`src/rtl/load_store_unit_if.sv`:
```
// Data-memory port between the load/store unit (master) and memory (slave).
// Word-wide, single-outstanding req/ack handshake:
//   mem_req   master->slave  transaction request, held until mem_ack
//   mem_we    master->slave  1 = write
//   mem_be    master->slave  byte enables, bit i = byte lane i
//   mem_addr  master->slave  word-aligned address
//   mem_wdata master->slave  lane-replicated store data
//   mem_rdata slave->master  read word, valid with mem_ack
//   mem_ack   slave->master  one-cycle completion strobe
interface load_store_unit_if;
  logic        mem_req;
  logic        mem_we;
  logic [3:0]  mem_be;
  logic [31:0] mem_addr;
  logic [31:0] mem_wdata;
  logic [31:0] mem_rdata;
  logic        mem_ack;

  modport master (
    output mem_req, mem_we, mem_be, mem_addr, mem_wdata,
    input  mem_rdata, mem_ack
  );

  modport slave (
    input  mem_req, mem_we, mem_be, mem_addr, mem_wdata,
    output mem_rdata, mem_ack
  );
endinterface

```
`src/rtl/load_store_unit.sv`:
```
// Load/store unit: turns decoder memory controls into one req/ack
// transaction on the data-memory port, stalling the pipeline meanwhile.
// Ports:
//   clk, rst              clock, async active-high reset
//   MemWrite, MemtoReg    store / load request (both high = store)
//   ByteControl           1111 word, 0011 half, 0001 byte, other = no access
//   Arith_u               1 = zero-extend load, 0 = sign-extend
//   alu_result            effective byte address
//   store_data            rt value for stores
//   mem                   data-memory port (master side)
//   stall                 combinational pipeline hold
//   load_valid, load_data extended load result, load_data held between loads
//   addr_err, bus_err     one-cycle misalignment / timeout pulses
//   badvaddr              faulting byte address, held until the next error
module load_store_unit #(
  parameter int unsigned ACK_TIMEOUT = 16,
  parameter int unsigned CNT_W       = 5
) (
  input  logic                      clk,
  input  logic                      rst,
  input  logic                      MemWrite,
  input  logic                      MemtoReg,
  input  logic [3:0]                ByteControl,
  input  logic                      Arith_u,
  input  logic [31:0]               alu_result,
  input  logic [31:0]               store_data,
  load_store_unit_if.master         mem,
  output logic                      stall,
  output logic                      load_valid,
  output logic [31:0]               load_data,
  output logic                      addr_err,
  output logic                      bus_err,
  output logic [31:0]               badvaddr
);

  localparam int unsigned DW = 32;
  localparam int unsigned BW = 4;

  typedef enum logic [2:0] {
    ST_IDLE  = 3'd0,
    ST_REQ   = 3'd1,
    ST_DONE  = 3'd2,
    ST_ERR_A = 3'd3,
    ST_ERR_B = 3'd4
  } state_e;

  typedef enum logic [1:0] {
    SZ_BYTE = 2'd0,
    SZ_HALF = 2'd1,
    SZ_WORD = 2'd2
  } size_e;

  state_e          state_q, state_d;
  logic [CNT_W-1:0] cnt_q, cnt_d;
  logic [DW-1:0]   mem_addr_q, mem_addr_d;
  logic [BW-1:0]   mem_be_q, mem_be_d;
  logic [DW-1:0]   mem_wdata_q, mem_wdata_d;
  logic            mem_we_q, mem_we_d;
  logic            mem_req_q, mem_req_d;
  logic [1:0]      lane_q, lane_d;
  size_e           size_q, size_d;
  logic            unsigned_q, unsigned_d;
  logic            load_valid_q, load_valid_d;
  logic [DW-1:0]   load_data_q, load_data_d;
  logic            addr_err_q, addr_err_d;
  logic            bus_err_q, bus_err_d;
  logic [DW-1:0]   badvaddr_q, badvaddr_d;

  logic            is_word_c, is_half_c, is_byte_c;
  logic            acc_c, aligned_c;
  logic [BW-1:0]   be_c;
  logic [DW-1:0]   wdata_c;
  logic [DW-1:0]   lane_word_c;
  logic [DW-1:0]   ext_c;

  // Decode the incoming request: access size, alignment, lanes, store data.
  always_comb begin
    is_word_c = (ByteControl == 4'b1111);
    is_half_c = (ByteControl == 4'b0011);
    is_byte_c = (ByteControl == 4'b0001);
    acc_c     = (MemWrite | MemtoReg) & (is_word_c | is_half_c | is_byte_c);

    aligned_c = 1'b1;
    be_c      = 4'b1111;
    wdata_c   = store_data;
    if (is_word_c) begin
      aligned_c = (alu_result[1:0] == 2'b00);
    end else if (is_half_c) begin
      aligned_c = ~alu_result[0];
      be_c      = BW'(4'b0011 << {alu_result[1], 1'b0});
      wdata_c   = {2{store_data[15:0]}};
    end else begin
      be_c      = BW'(4'b0001 << alu_result[1:0]);
      wdata_c   = {4{store_data[7:0]}};
    end
  end

  // Pick the addressed lane out of the read word and extend it.
  always_comb begin
    lane_word_c = mem.mem_rdata >> {lane_q, 3'b000};
    case (size_q)
      SZ_BYTE: ext_c = unsigned_q ? {24'b0, lane_word_c[7:0]}
                                  : {{24{lane_word_c[7]}}, lane_word_c[7:0]};
      SZ_HALF: ext_c = unsigned_q ? {16'b0, lane_word_c[15:0]}
                                  : {{16{lane_word_c[15]}}, lane_word_c[15:0]};
      default: ext_c = mem.mem_rdata;
    endcase
  end

  // Next-state and registered-output logic.
  always_comb begin
    state_d      = state_q;
    cnt_d        = cnt_q;
    mem_addr_d   = mem_addr_q;
    mem_be_d     = mem_be_q;
    mem_wdata_d  = mem_wdata_q;
    mem_we_d     = mem_we_q;
    lane_d       = lane_q;
    size_d       = size_q;
    unsigned_d   = unsigned_q;
    load_data_d  = load_data_q;
    badvaddr_d   = badvaddr_q;
    mem_req_d    = 1'b0;
    load_valid_d = 1'b0;
    addr_err_d   = 1'b0;
    bus_err_d    = 1'b0;
    stall        = 1'b0;

    case (state_q)
      ST_IDLE: begin
        stall = acc_c;
        if (acc_c) begin
          if (aligned_c) begin
            mem_addr_d  = {alu_result[31:2], 2'b00};
            mem_be_d    = be_c;
            mem_wdata_d = wdata_c;
            mem_we_d    = MemWrite;
            lane_d      = alu_result[1:0];
            size_d      = is_word_c ? SZ_WORD : (is_half_c ? SZ_HALF : SZ_BYTE);
            unsigned_d  = Arith_u;
            cnt_d       = '0;
            mem_req_d   = 1'b1;
            state_d     = ST_REQ;
          end else begin
            badvaddr_d  = alu_result;
            addr_err_d  = 1'b1;
            state_d     = ST_ERR_A;
          end
        end
      end

      ST_REQ: begin
        stall = 1'b1;
        if (mem.mem_ack) begin
          if (!mem_we_q) begin
            load_data_d  = ext_c;
            load_valid_d = 1'b1;
          end
          cnt_d   = '0;
          state_d = ST_DONE;
        end else if (cnt_q == CNT_W'(ACK_TIMEOUT - 1)) begin
          // Rebuild the original byte address from the latched word address.
          badvaddr_d = {mem_addr_q[31:2], lane_q};
          bus_err_d  = 1'b1;
          cnt_d      = '0;
          state_d    = ST_ERR_B;
        end else begin
          cnt_d     = cnt_q + CNT_W'(1);
          mem_req_d = 1'b1;
        end
      end

      ST_DONE, ST_ERR_A, ST_ERR_B: state_d = ST_IDLE;

      default: state_d = ST_IDLE;
    endcase
  end

  // State and output registers.
  always_ff @(posedge clk or posedge rst) begin
    if (rst) begin
      state_q      <= ST_IDLE;
      cnt_q        <= '0;
      mem_addr_q   <= '0;
      mem_be_q     <= '0;
      mem_wdata_q  <= '0;
      mem_we_q     <= 1'b0;
      mem_req_q    <= 1'b0;
      lane_q       <= 2'b00;
      size_q       <= SZ_BYTE;
      unsigned_q   <= 1'b0;
      load_valid_q <= 1'b0;
      load_data_q  <= '0;
      addr_err_q   <= 1'b0;
      bus_err_q    <= 1'b0;
      badvaddr_q   <= '0;
    end else begin
      state_q      <= state_d;
      cnt_q        <= cnt_d;
      mem_addr_q   <= mem_addr_d;
      mem_be_q     <= mem_be_d;
      mem_wdata_q  <= mem_wdata_d;
      mem_we_q     <= mem_we_d;
      mem_req_q    <= mem_req_d;
      lane_q       <= lane_d;
      size_q       <= size_d;
      unsigned_q   <= unsigned_d;
      load_valid_q <= load_valid_d;
      load_data_q  <= load_data_d;
      addr_err_q   <= addr_err_d;
      bus_err_q    <= bus_err_d;
      badvaddr_q   <= badvaddr_d;
    end
  end

  assign mem.mem_req   = mem_req_q;
  assign mem.mem_we    = mem_we_q;
  assign mem.mem_be    = mem_be_q;
  assign mem.mem_addr  = mem_addr_q;
  assign mem.mem_wdata = mem_wdata_q;
  assign load_valid    = load_valid_q;
  assign load_data     = load_data_q;
  assign addr_err      = addr_err_q;
  assign bus_err       = bus_err_q;
  assign badvaddr      = badvaddr_q;

endmodule

```
`src/flat_wrapper.sv`:
```
// flat-port wrapper written by rule: the top's interface ports become plain ports
module load_store_unit_flat 
#(
  parameter int unsigned ACK_TIMEOUT = 16,
  parameter int unsigned CNT_W       = 5
)
  (clk, rst, MemWrite, MemtoReg, ByteControl, Arith_u, alu_result, store_data, stall, load_valid, load_data, addr_err, bus_err, badvaddr, mem_mem_req, mem_mem_we, mem_mem_be, mem_mem_addr, mem_mem_wdata, mem_mem_rdata, mem_mem_ack);
  load_store_unit_if mem_i ();
  input  logic clk;
  input  logic rst;
  input  logic MemWrite;
  input  logic MemtoReg;
  input  logic [3:0] ByteControl;
  input  logic Arith_u;
  input  logic [31:0] alu_result;
  input  logic [31:0] store_data;
  output logic stall;
  output logic load_valid;
  output logic [31:0] load_data;
  output logic addr_err;
  output logic bus_err;
  output logic [31:0] badvaddr;
  output wire logic [$bits(mem_i.mem_req)-1:0] mem_mem_req;
  output wire logic [$bits(mem_i.mem_we)-1:0] mem_mem_we;
  output wire logic [$bits(mem_i.mem_be)-1:0] mem_mem_be;
  output wire logic [$bits(mem_i.mem_addr)-1:0] mem_mem_addr;
  output wire logic [$bits(mem_i.mem_wdata)-1:0] mem_mem_wdata;
  input wire logic [$bits(mem_i.mem_rdata)-1:0] mem_mem_rdata;
  input wire logic [$bits(mem_i.mem_ack)-1:0] mem_mem_ack;
  assign mem_mem_req = mem_i.mem_req;
  assign mem_mem_we = mem_i.mem_we;
  assign mem_mem_be = mem_i.mem_be;
  assign mem_mem_addr = mem_i.mem_addr;
  assign mem_mem_wdata = mem_i.mem_wdata;
  assign mem_i.mem_rdata = mem_mem_rdata;
  assign mem_i.mem_ack = mem_mem_ack;
  load_store_unit #(.ACK_TIMEOUT(ACK_TIMEOUT), .CNT_W(CNT_W)) u_core (.clk(clk), .rst(rst), .MemWrite(MemWrite), .MemtoReg(MemtoReg), .ByteControl(ByteControl), .Arith_u(Arith_u), .alu_result(alu_result), .store_data(store_data), .mem(mem_i), .stall(stall), .load_valid(load_valid), .load_data(load_data), .addr_err(addr_err), .bus_err(bus_err), .badvaddr(badvaddr));
endmodule
```
`config.mk`:
```
export PLATFORM = asap7
export DESIGN_NAME = load_store_unit_flat
export DESIGN_NICKNAME = d
export VERILOG_FILES = /design/src/rtl/load_store_unit_if.sv /design/src/rtl/load_store_unit.sv /design/src/flat_wrapper.sv
export SDC_FILE = /design/constraint.sdc
export NUM_CORES = 1
export LEC_CHECK = 0
export ABC_AREA = 1
export BUFFER_PORTS_ARGS = -buffer_cell BUFx4_ASAP7_75t_R
export CORE_MARGIN = 1.5
export CORE_UTILIZATION = 55
export CORNER = BC
export DETAILED_ROUTE_END_ITERATION = 12
export PLACE_DENSITY = 0.82
export SLEW_MARGIN = 10
export SYNTH_ARGS = -nofsm -noshare
export SYNTH_HDL_FRONTEND = slang
export SYNTH_SLANG_ARGS = --single-unit
```
`constraint.sdc`:
```
# times in ps, capacitances in fF
create_clock -name clk -period 451 [get_ports clk]
set_input_delay 45.1 -clock clk [delete_from_list [all_inputs] [get_ports clk]]
set_output_delay 45.1 -clock clk [all_outputs]
set_load 3 [all_outputs]
```
==> impl_metrics.toml, run 1 <==
[power]
totalPowerFinal_w = 0.00258
p_int_w = 0.00155
sw_frac_of_total_pct = 39.9
p_switching_w = 0.00103
seqPwrFrac_pct = 33.3
clkPwrFrac_pct = 17.7
p_leak_nw = 83.3
vdd_drop_max_v = 0.00565
powerDensity_mw_per_mm2 = 15100
p_comb_share_pct = 49.0

[global_routing]
gr-total-overflow = 0
grt_pass1_vias = 9025
grt_max_degree = 76
grt_pass1_wl_um = 4730
track_usage_pct = 10.7

[sta]
slew_violations = 0
holdWs_ps = 2.19
tightest_slew_ps = 255
fin_tns_setup_ps = 0
min_period_over_period_pct = 83.8
fin_crit_ps = 378
hold_viol_final = 0
final.setup_skew_ps = 5.54
final-setup-viol-count = 0
max_slew_margin_pct = 20.3
max_freq_mhz = 2650
rsz0062_at_grt = "no"

[setup_path]
rrSetupSlack_ps = 142
worstPathRequired_ps = 406
worstSetupPathType = "input pin to primary output"
worstPathArrival_ps = 333
r2r_end = "u_core.load_data[16]"
endpoint_kind = "primary output"
path_max_fanout = 33
worstRegToRegCells = 7
rr_startpoint = "u_core.lane_q[1]"
start_kind = "input pin"

[run_status]
status = "complete, no violations"

[clocking]
insertion_delay_ps = 64
htree_levels = 4
cts_sinks = 148
cts_buffers = 17
cts-root-buf = "BUFx4"
postCtsResizedCells = 0
cts_tree = "done"
clk_pin_slew_ps = 14
cts_buffer_depth = 2

[die]
core-area_um2 = 234
rows = 56
dieArea_um2 = 342
chipWidth_um = 18.5
die_y_um = 18.5
initial_utilization_pct = 56.6
num_io_pins = 244

[placed_design]
port_buffers = 241
place_congestion = 0.566
hpwl_um = 2290
placed_area_um2 = 162

[drt]
via_per_inst = 6.53
route.detailed.wl_per_inst_um = 2.01
detail-route-antenna-nets = 0
dr.pass1.iters = 5
drc_errors = 0
dr.first_iter.drc_count = 143
via_count = 9960
wirelength_um = 3070

[cells_and_area]
area_growth_pct = 29.4
regArea_um2 = 56.1
final_area_um2 = 171
antenna_cells = 0
multi_input_area_um2 = 62.1
fillers = 1256
final_layout_size_suffix_gt1_share_pct = 30.3
fin_nets = 1507

[logic_synthesis]
yosysSeqAreaShare_pct = 42.4
yosysWarnings = 1
synth_cell_types = 26
syn_avg_cell_area_um2 = 0.133
ys_ff_latch = 148
synthCells = 997
syn-cell-area_um2 = 132

[min_path]
min_path_type = "input pin to flop"
min_to = "u_core.mem.mem_addr[6]"
holdPathStages = 3
worstHoldStart = "alu_result[6]"

[run]
cap_viol_max_count = 0
per-layer routing:
metal	routed length [µm]	track usage, %	up-vias
M7	0	0	-
M6	0	0	0
M5	156	3.66	0
M4	373	4.93	160
M3	1520	21.2	673
M2	1020	22.6	5336
M1	-	-	3791
metrics by stage:
stage | instances | utilization (%) | setup WS (ps)
2_1_floorplan | 1145 | - | 129
3_3_place_gp | 1447 | 69.6 | 88.7
3_5_place_dp | 1447 | 69.6 | 82.7
4_1_cts | 1486 | 72.0 | 82.9
5_1_grt | 1526 | 73.3 | 66.6
6_report | 1526 | 73.3 | 73.2
cell type report:
cell class / count / area share (%)
inverters: 193 / 5.00
flip-flops and latches: 148 / 32.8
well taps: 112 / 1.91
tie cells: 150 / 3.84
clock inverters: 13 / 0.963
clock buffers: 19 / 2.05
repair buffers: 301 / 17.1
multi-input cells: 590 / 36.3
synthesized netlist by cell type:
library cell	instances	area share, %
AO21x1	65	4.3
TIELOx1	1	0.033
INVx1	189	6.3
NAND2x1	95	6.3
DFFASRHQNx1	148	42
INVx4	1	0.066
XOR2x2	3	0.36
AND2x2	38	2.5
BUFx4f	8	0.71
BUFx6f	4	0.44
AOI21x1	78	6.9
NOR2x2	2	0.22
BUFx3	13	0.86
AND3x1	4	0.26
NOR3x1	35	4.2
AOI22x1	16	1.8
NAND3x1	2	0.24
OR4x1	8	0.62
OAI21x1	99	8.7
NAND2x2	2	0.22
BUFx2	39	2.1
NOR2x1	91	6.0
OA21x2	45	3.5
OAI22x1	7	0.77
TIEHIx1	1	0.033
INVx2	3	0.13
how the worst max path moves through the flow:
stage	from	cells past startpoint	slack, ps	endpoint
3_3_place_gp	ByteControl[0]	8	89	stall
5_1_grt	ByteControl[0]	8	67	stall
3_5_place_dp	ByteControl[0]	8	83	stall
6_report	ByteControl[0]	8	73	stall
2_1_floorplan	rst	1	129	u_core.addr_err
4_1_cts	ByteControl[0]	8	83	stall
registers in the layout, summed over array words and instances (netlist names):
name,count
u_core.state_q,3
u_core.mem.mem_be,4
u_core.unsigned_q,1
u_core.mem.mem_addr,30
u_core.addr_err,1
u_core.cnt_q,5
u_core.load_valid,1
u_core.lane_q,2
u_core.mem.mem_req,1
u_core.bus_err,1
u_core.size_q,2
u_core.mem.mem_we,1
u_core.mem.mem_wdata,32
u_core.load_data,32
u_core.badvaddr,32
critical path, stage by stage:
cell,delay (ps)
BUFx4,17
NAND2x1,41
NOR2x2,17
INVx2,29
AOI21x1,25
AOI21x1,47
INVx4,42
BUFx4,42
repair_timing:
action                    in CTS  in global routing
setup buffers                  0                  0
hold buffers                   7                 40
hold endpoints to repair       7                 40
layout by cell type, fill, tap and decap left out, types with 3 or more instances in the layout:
master / n
AND2x2: 38
AND3x1: 4
AO21x1: 65
AOI21x1: 78
AOI22x1: 16
BUFx10: 16
BUFx2: 49
BUFx3: 10
BUFx4: 242
BUFx6f: 3
DFFASRHQNx1: 148
INVx1: 188
INVx2: 3
INVx3: 4
INVx4: 3
INVx5: 6
NAND2x1: 94
NAND2x2: 3
NOR2x1: 91
NOR3x1: 35
OA21x2: 45
OAI21x1: 99
OAI22x1: 7
OR4x1: 8
TIEHIx1: 148
XOR2x2: 3
power groups by stage:
stage / clock network (W) / logic, W / registers (W)
floorplan: 0 / 0.000848 / 0.000855
finish: 0.000456 / 0.00126 / 0.000859
detailed placement: 0 / 0.00126 / 0.000869
global route: 0.000475 / 0.00132 / 0.000869
CTS: 0.000459 / 0.00126 / 0.000859
global placement: 0 / 0.00125 / 0.000866
logic make-up (layout without fill, tap and decap cells):
| kind of cell | Yosys count | count (layout) | share of synthesized area [%] |
|---|---|---|---|
| AOI/OAI and AO/OA | 310 | 310 | 25.9 |
| xor gates and xnor gates | 3 | 3 | 0.364 |
| buffers and inverters | 257 | 526 | 10.6 |
| DFF | 148 | 148 | 42.4 |
| other | 2 | 150 | 0.0661 |
| and+or+nand+nor | 277 | 277 | 20.6 |
No activity file was read; power rests on OpenSTA's default activity.
==> inputs of run 2 (changes only) <==
- ABC_AREA: 1 -> 0
- CORE_UTILIZATION: 55 -> 49
- PLACE_DENSITY: 0.82 -> 0.78
- clock period: 451 -> 320 ps (I/O delays scaled with it)
==> run 2 against run 1 <==
Compared with the run above: via count grew 0.40%; final area shrank 5.5%; flip-flop and latch count is the same; hold slack gained 0.29 ps; global-route usage is essentially flat; first-iteration DRC count grew 72%; non-clock buffer count grew 41; die area grew 0.96%; clock skew shrank 2.1 ps; worst setup slack lost 6.7 ps; critical path depth shrank 4; final cell count shrank 3.3%.
==> impl_metrics.toml, run 2 <==
[power]
p_leak_nw = 87.2
clkPwrFrac_pct = 20.5
vdd_drop_max_v = 0.00790
totalPowerFinal_w = 0.00345
sw_frac_of_total_pct = 33.6
p_comb_share_pct = 46.8
p_switching_w = 0.00116
p_int_w = 0.00229
seqPwrFrac_pct = 32.7
powerDensity_mw_per_mm2 = 21400

[clocking]
cts_buffer_depth = 2
htree_levels = 4
cts_sinks = 148
postCtsResizedCells = 0
hold_buffers = 62
post-cts-setup-buffer-count = 0
clk_pin_slew_ps = 13
cts-root-buf = "BUFx4"
insertion_delay_ps = 62
cts_buffers = 17
cts_tree = "done"

[logic_synthesis]
synth_top_area_cell = "DFFASRHQNx1"
yosysSeqAreaShare_pct = 47.1
synthTopCellsByArea = "DFFASRHQNx1 47%, AO21x1 11%, INVx1 6.3%"
synth-main-ff-cell = "DFFASRHQNx1"
synth_cell_types = 34
synthTopCellsByCount = "171 x INVx1, 155 x AO21x1, 148 x DFFASRHQNx1"
syn-cell-area_um2 = 119
synth_top_cell_area_share_pct = 47.1
ys_ff_latch = 148
yosysWarnings = 1
synthCells = 909
syn_avg_cell_area_um2 = 0.131
ys_async_sr_fraction_pct = 100
synth_most_common_cell = "INVx1"

[cells_and_area]
fin_nets = 1456
final_area_um2 = 162
layout_commonest_cell = "BUFx4"
instances_no_fill = 1476
area_growth_pct = 35.6
fillers = 1258
antenna_cells = 0
final_cell_mix = "242 x BUFx4, 170 x INVx1, 155 x AO21x1"
final_layout_size_suffix_gt1_share_pct = 40.6

[setup_path]
path_max_fanout = 26
cpMaxStageDelayCell = "DFFASRHQNx1"
worstPathRequired_ps = 288
worstSetupPathType = "flop to primary output"
critPathMaxStageDelay_ps = 46
critical_path.top_delay_family = "buffers and inverters"
crit_start = "u_core.state_q[0]"
cp_cell_sequence = "INVx2 -> BUFx3 -> OA21x2 -> BUFx4"
start_kind = "flop"
r2r_end = "u_core.load_data[10]"
endpoint_kind = "primary output"
worstRegToRegCells = 6
rr_startpoint = "u_core.lane_q[1]"
critPathBufInv = 3
rrSetupSlack_ps = 87
worstPathArrival_ps = 221
path_depth = 4

[sta]
min_period_over_period_pct = 79.2
rsz0062_at_grt = "no"
max_freq_mhz = 3950
final.setup_skew_ps = 3.41
fin_crit_ps = 253
tightest_slew_ps = 134
max_slew_margin_pct = 58.1
hold_viol_final = 0
fin_tns_setup_ps = 0
slew_violations = 0
final-setup-viol-count = 0

[placed_design]
place_congestion = 0.553
port_buffers = 241
placed_area_um2 = 150
placedCellCount = 1363
hpwl_um = 2250

[die]
initial_utilization_pct = 49.8
rows = 57
die_y_um = 18.6
dieArea_um2 = 346
core-area_um2 = 239
chipWidth_um = 18.6
num_io_pins = 244

[drt]
via_per_inst = 6.78
route.detailed.wl_per_inst_um = 2.11
detail-route-antenna-nets = 0
dr.pass1.iters = 4
wl_m4_um = 408
m3_wirelength_um = 1550
wl_m2_um = 1040
drc_errors = 0
via_count = 10000
wirelength_um = 3120
dr.first_iter.drc_count = 246

[global_routing]
gr-total-overflow = 0
grt_max_degree = 57
grt_pass1_vias = 9045
grt_pass1_wl_um = 4760
track_usage_pct = 10.6

[run_status]
status = "complete, no violations"

[min_path]
holdPathStages = 3
min_to = "u_core.mem.mem_wdata[7]"
min_path_type = "input pin to flop"
worstHoldStart = "store_data[7]"

[run]
cap_viol_max_count = 0
==> run 2: cell types whose count changed after synthesis, moves of 43 or more <==
cell     delta
AND3x1     +52
AO21x1     +90
AOI21x1    -65
NAND2x1    -74
NOR2x1     -57
OA211x2    +43
OAI21x1    -87
==> run 2: layout make-up <==
cell class | instances | area [µm²] | share of cell area, %
flip-flops and latches | 148 | 56.1 | 34.7
clock buffers | 23 | 4.55 | 2.81
clock inverters | 8 | 0.962 | 0.595
multi-input cells | 517 | 49.8 | 30.8
tie cells | 150 | 6.56 | 4.06
well taps | 114 | 3.32 | 2.06
inverters | 174 | 7.70 | 4.76
repair buffers | 342 | 32.6 | 20.2
==> run 2: worst reg2reg max path: cells and delay by family, from the launching register on <==
family / cells / stage delay (ps)
AOI/OAI and AO/OA: 3 / 44
buffers and inverters: 2 / 70
DFF: 1 / 74
and+or+nand+nor: 1 / 31
==> run 2: how the worst max path moves through the flow <==
stage,to,slack (ps)
finish,stall,67
global route,stall,60
CTS,stall,74
detailed placement,u_core.mem.mem_be[0],57
global placement,u_core.mem.mem_be[2],58
floorplan,u_core.addr_err,11
==> run 2: metrics by stage <==
step	utilization [%]	hold WS, ps	worst slack (ps)
2_1_floorplan	-	36.9	11.0
3_3_place_gp	62.7	38.9	58.4
3_5_place_dp	62.7	39.5	57.0
4_1_cts	66.9	0.0315	73.5
5_1_grt	67.5	0.0253	60.3
6_report	67.5	2.48	66.5
==> run 2: kinds of logic after synthesis <==
kind of cell | synth area share, %
DFF | 47.1
buffers and inverters | 11.2
xor gates and xnor gates | 0.147
other | 0.0734
AOI/OAI and AO/OA | 26.3
and+or+nand+nor | 15.3
==> run 2: power groups by stage <==
stage	Clock (W)	Combinational [W]	Sequential [W]
6_report	0.000707	0.00162	0.00113
5_1_grt	0.000731	0.00168	0.00114
4_1_cts	0.000710	0.00162	0.00113
3_5_place_dp	0	0.00160	0.00114
3_3_place_gp	0	0.00159	0.00114
2_1_floorplan	0	0.00106	0.00113
==> run 2: metal layers <==
metal	global-route usage [%]	part of all wire, %	up-vias
M1	-	-	3708
M2	23.4	33	5344
M5	2.73	4.1	0
M4	3.85	13	151
M6	0	0	0
M7	0	0	-
M3	22.0	50	797
==> inputs of run 3 (changes only) <==
- ABC_AREA: 0 -> 1
- CORE_UTILIZATION: 49 -> 55
- PLACE_DENSITY: 0.78 -> 0.82
- clock period: 320 -> 260 ps (I/O delays scaled with it)
==> run 3 against run 2 <==
Compared with the run above: combinational power increased by 40%; sequential share of layout area is 3.7 points lower; critical endpoint unchanged; global-route usage rose by 1.3 points; largest power group unchanged.
==> impl_metrics.toml, run 3 (synthesis results as in run 1) <==
[global_routing]
grt_pass1_wl_um = 5320
track_usage_pct = 11.9
gr-total-overflow = 0
grt_max_degree = 65
grt_pass1_vias = 10075

[sta]
hold_viol_final = 0
min_period_over_period_pct = 97.3
final.setup_skew_ps = 4.42
fin_crit_ps = 253
rsz0062_at_grt = "no"
tightest_slew_ps = 109
max_freq_mhz = 3950
max_slew_margin_pct = 65.8
slew_violations = 0
layout_setup_ws_ps = 7.10
fin_tns_setup_ps = 0
final-setup-viol-count = 0

[clocking]
cts_sinks = 148
htree_levels = 4
cts_buffer_depth = 2
cts_buffers = 17
post-cts-setup-buffer-count = 0
cts_tree = "done"
insertion_delay_ps = 63
cts-root-buf = "BUFx4"
clk_pin_slew_ps = 14

[placed_design]
placedCellCount = 1463
port_buffers = 241
hpwl_um = 2410
place_congestion = 0.578
place_ws_ps = 29.1

[power]
p_switching_w = 0.00181
vdd_drop_max_v = 0.00932
clkPwrFrac_pct = 17.5
powerDensity_mw_per_mm2 = 25200
p_int_w = 0.00275
seqPwrFrac_pct = 32.7
sw_frac_of_total_pct = 39.7
p_leak_nw = 90.5
p_comb_share_pct = 49.8

[cells_and_area]
area_growth_pct = 36.6
multi_input_area_um2 = 62.1
regArea_um2 = 56.1
final_layout_size_suffix_gt1_share_pct = 35.6
final_cell_mix = "242 x BUFx4, 187 x INVx1, 148 x DFFASRHQNx1, 148 x TIEHIx1, 145 x BUFx2"
antenna_cells = 0
layout_commonest_cell = "BUFx4"
fin_nets = 1622
instances_no_fill = 1639
fillers = 1140

[setup_path]
rrSetupSlack_ps = 27
worstSetupPathType = "flop to primary output"
endpoint = "stall"
rr_startpoint = "u_core.cnt_q[0]"
crit_start = "u_core.state_q[0]"
worstPathRequired_ps = 234
start_kind = "flop"
worstPathArrival_ps = 227
endpoint_kind = "primary output"
worstRegToRegCells = 7
path_max_fanout = 10
r2r_end = "u_core.badvaddr[30]"

[die]
die_y_um = 18.5
num_io_pins = 244
dieArea_um2 = 342
core-area_um2 = 234
rows = 56
chipWidth_um = 18.5
initial_utilization_pct = 56.6

[drt]
via_count = 10732
via_per_inst = 6.55
route.detailed.wl_per_inst_um = 2.05
dr.pass1.iters = 4
drc_errors = 0
wirelength_um = 3360
detail-route-antenna-nets = 0
dr.first_iter.drc_count = 187

[run_status]
status = "complete, no violations"

[run]
cap_viol_max_count = 0

[min_path]
min_path_type = "input pin to asynchronous set/reset pin"
[run 3: cell types whose count changed in the layout (fill, tap and decap cells not counted), sizes merged, moves of 34 or more]
cell / delta
OR3: -45
NAND2: +76
AO21: -91
OA211: -43
NOR2: +59
AND3: -52
AOI21: +65
BUF: +68
OAI21: +87
NOR3: +34
[run 3: final cells by class]
| type | instances | area share (%) |
|---|---|---|
| repair buffers | 415 | 21.5 |
| flip-flops and latches | 148 | 31.1 |
| multi-input cells | 590 | 34.4 |
| inverters | 193 | 4.75 |
| clock buffers | 18 | 1.99 |
| clock inverters | 12 | 0.864 |
| repair inverters | 1 | 0.0323 |
| tie cells | 150 | 3.63 |
| well taps | 112 | 1.81 |
[run 3: stage by stage]
step           util [%]  hold slack, ps  power (W)  area [µm²]
2_1_floorplan         -            27.5    0.00295         139
3_3_place_gp       70.6            38.0    0.00370         165
3_5_place_dp       70.6            38.2    0.00373         165
4_1_cts            77.3           0.196    0.00457         180
5_1_grt            77.4           0.534    0.00470         181
6_report           77.4            1.62    0.00456         181
[run 3: timing repair]
action                                  4_1_cts  5_1_grt
endpoints found under the setup margin        1        0
hold endpoints to repair                    162        3
hold buffers                                142        3
resized for setup                             2        0
[run 3: how the worst min path moves through the flow]
stage	startpoint	to	slack [ps]	depth (start not counted)
2_1_floorplan	store_data[7]	u_core.mem.mem_wdata[7]	27	2
3_3_place_gp	u_core.mem.mem_wdata[2]	u_core.mem.mem_wdata[2]	38	1
3_5_place_dp	u_core.mem.mem_wdata[17]	u_core.mem.mem_wdata[17]	38	1
4_1_cts	mem_mem_rdata[10]	u_core.load_data[10]	0.2	5
5_1_grt	mem_mem_rdata[11]	u_core.load_data[11]	0.5	5
6_report	rst	u_core.badvaddr[29]	2	3
[run 3: routing by layer]
layer | part of all wire [%] | wire, µm | GRT usage (%) | up-vias
M6 | 0 | 0 | 0 | 0
M5 | 4.6 | 153 | 3.56 | 0
M2 | 33 | 1100 | 25.4 | 5740
M4 | 12 | 416 | 4.42 | 166
M1 | - | - | - | 4019
M7 | 0 | 0 | 0 | -
M3 | 50 | 1690 | 24.9 | 807
[run 3: worst max-delay path, cell delays in order, from the launching register on]
cell and delay (ps):
DFFASRHQNx1 47, INVx2 17, AND3x1 26, AOI21x1 21
INVx5 19, BUFx4 27
[run 3: power by group through the flow]
stage | sequential, W | clock, W | combinational (W)
after floorplan | 0.00148 | 0 | 0.00147
after global placement | 0.00150 | 0 | 0.00220
after detailed placement | 0.00151 | 0 | 0.00222
after CTS | 0.00149 | 0.000802 | 0.00228
after global routing | 0.00150 | 0.000831 | 0.00237
final | 0.00149 | 0.000799 | 0.00227
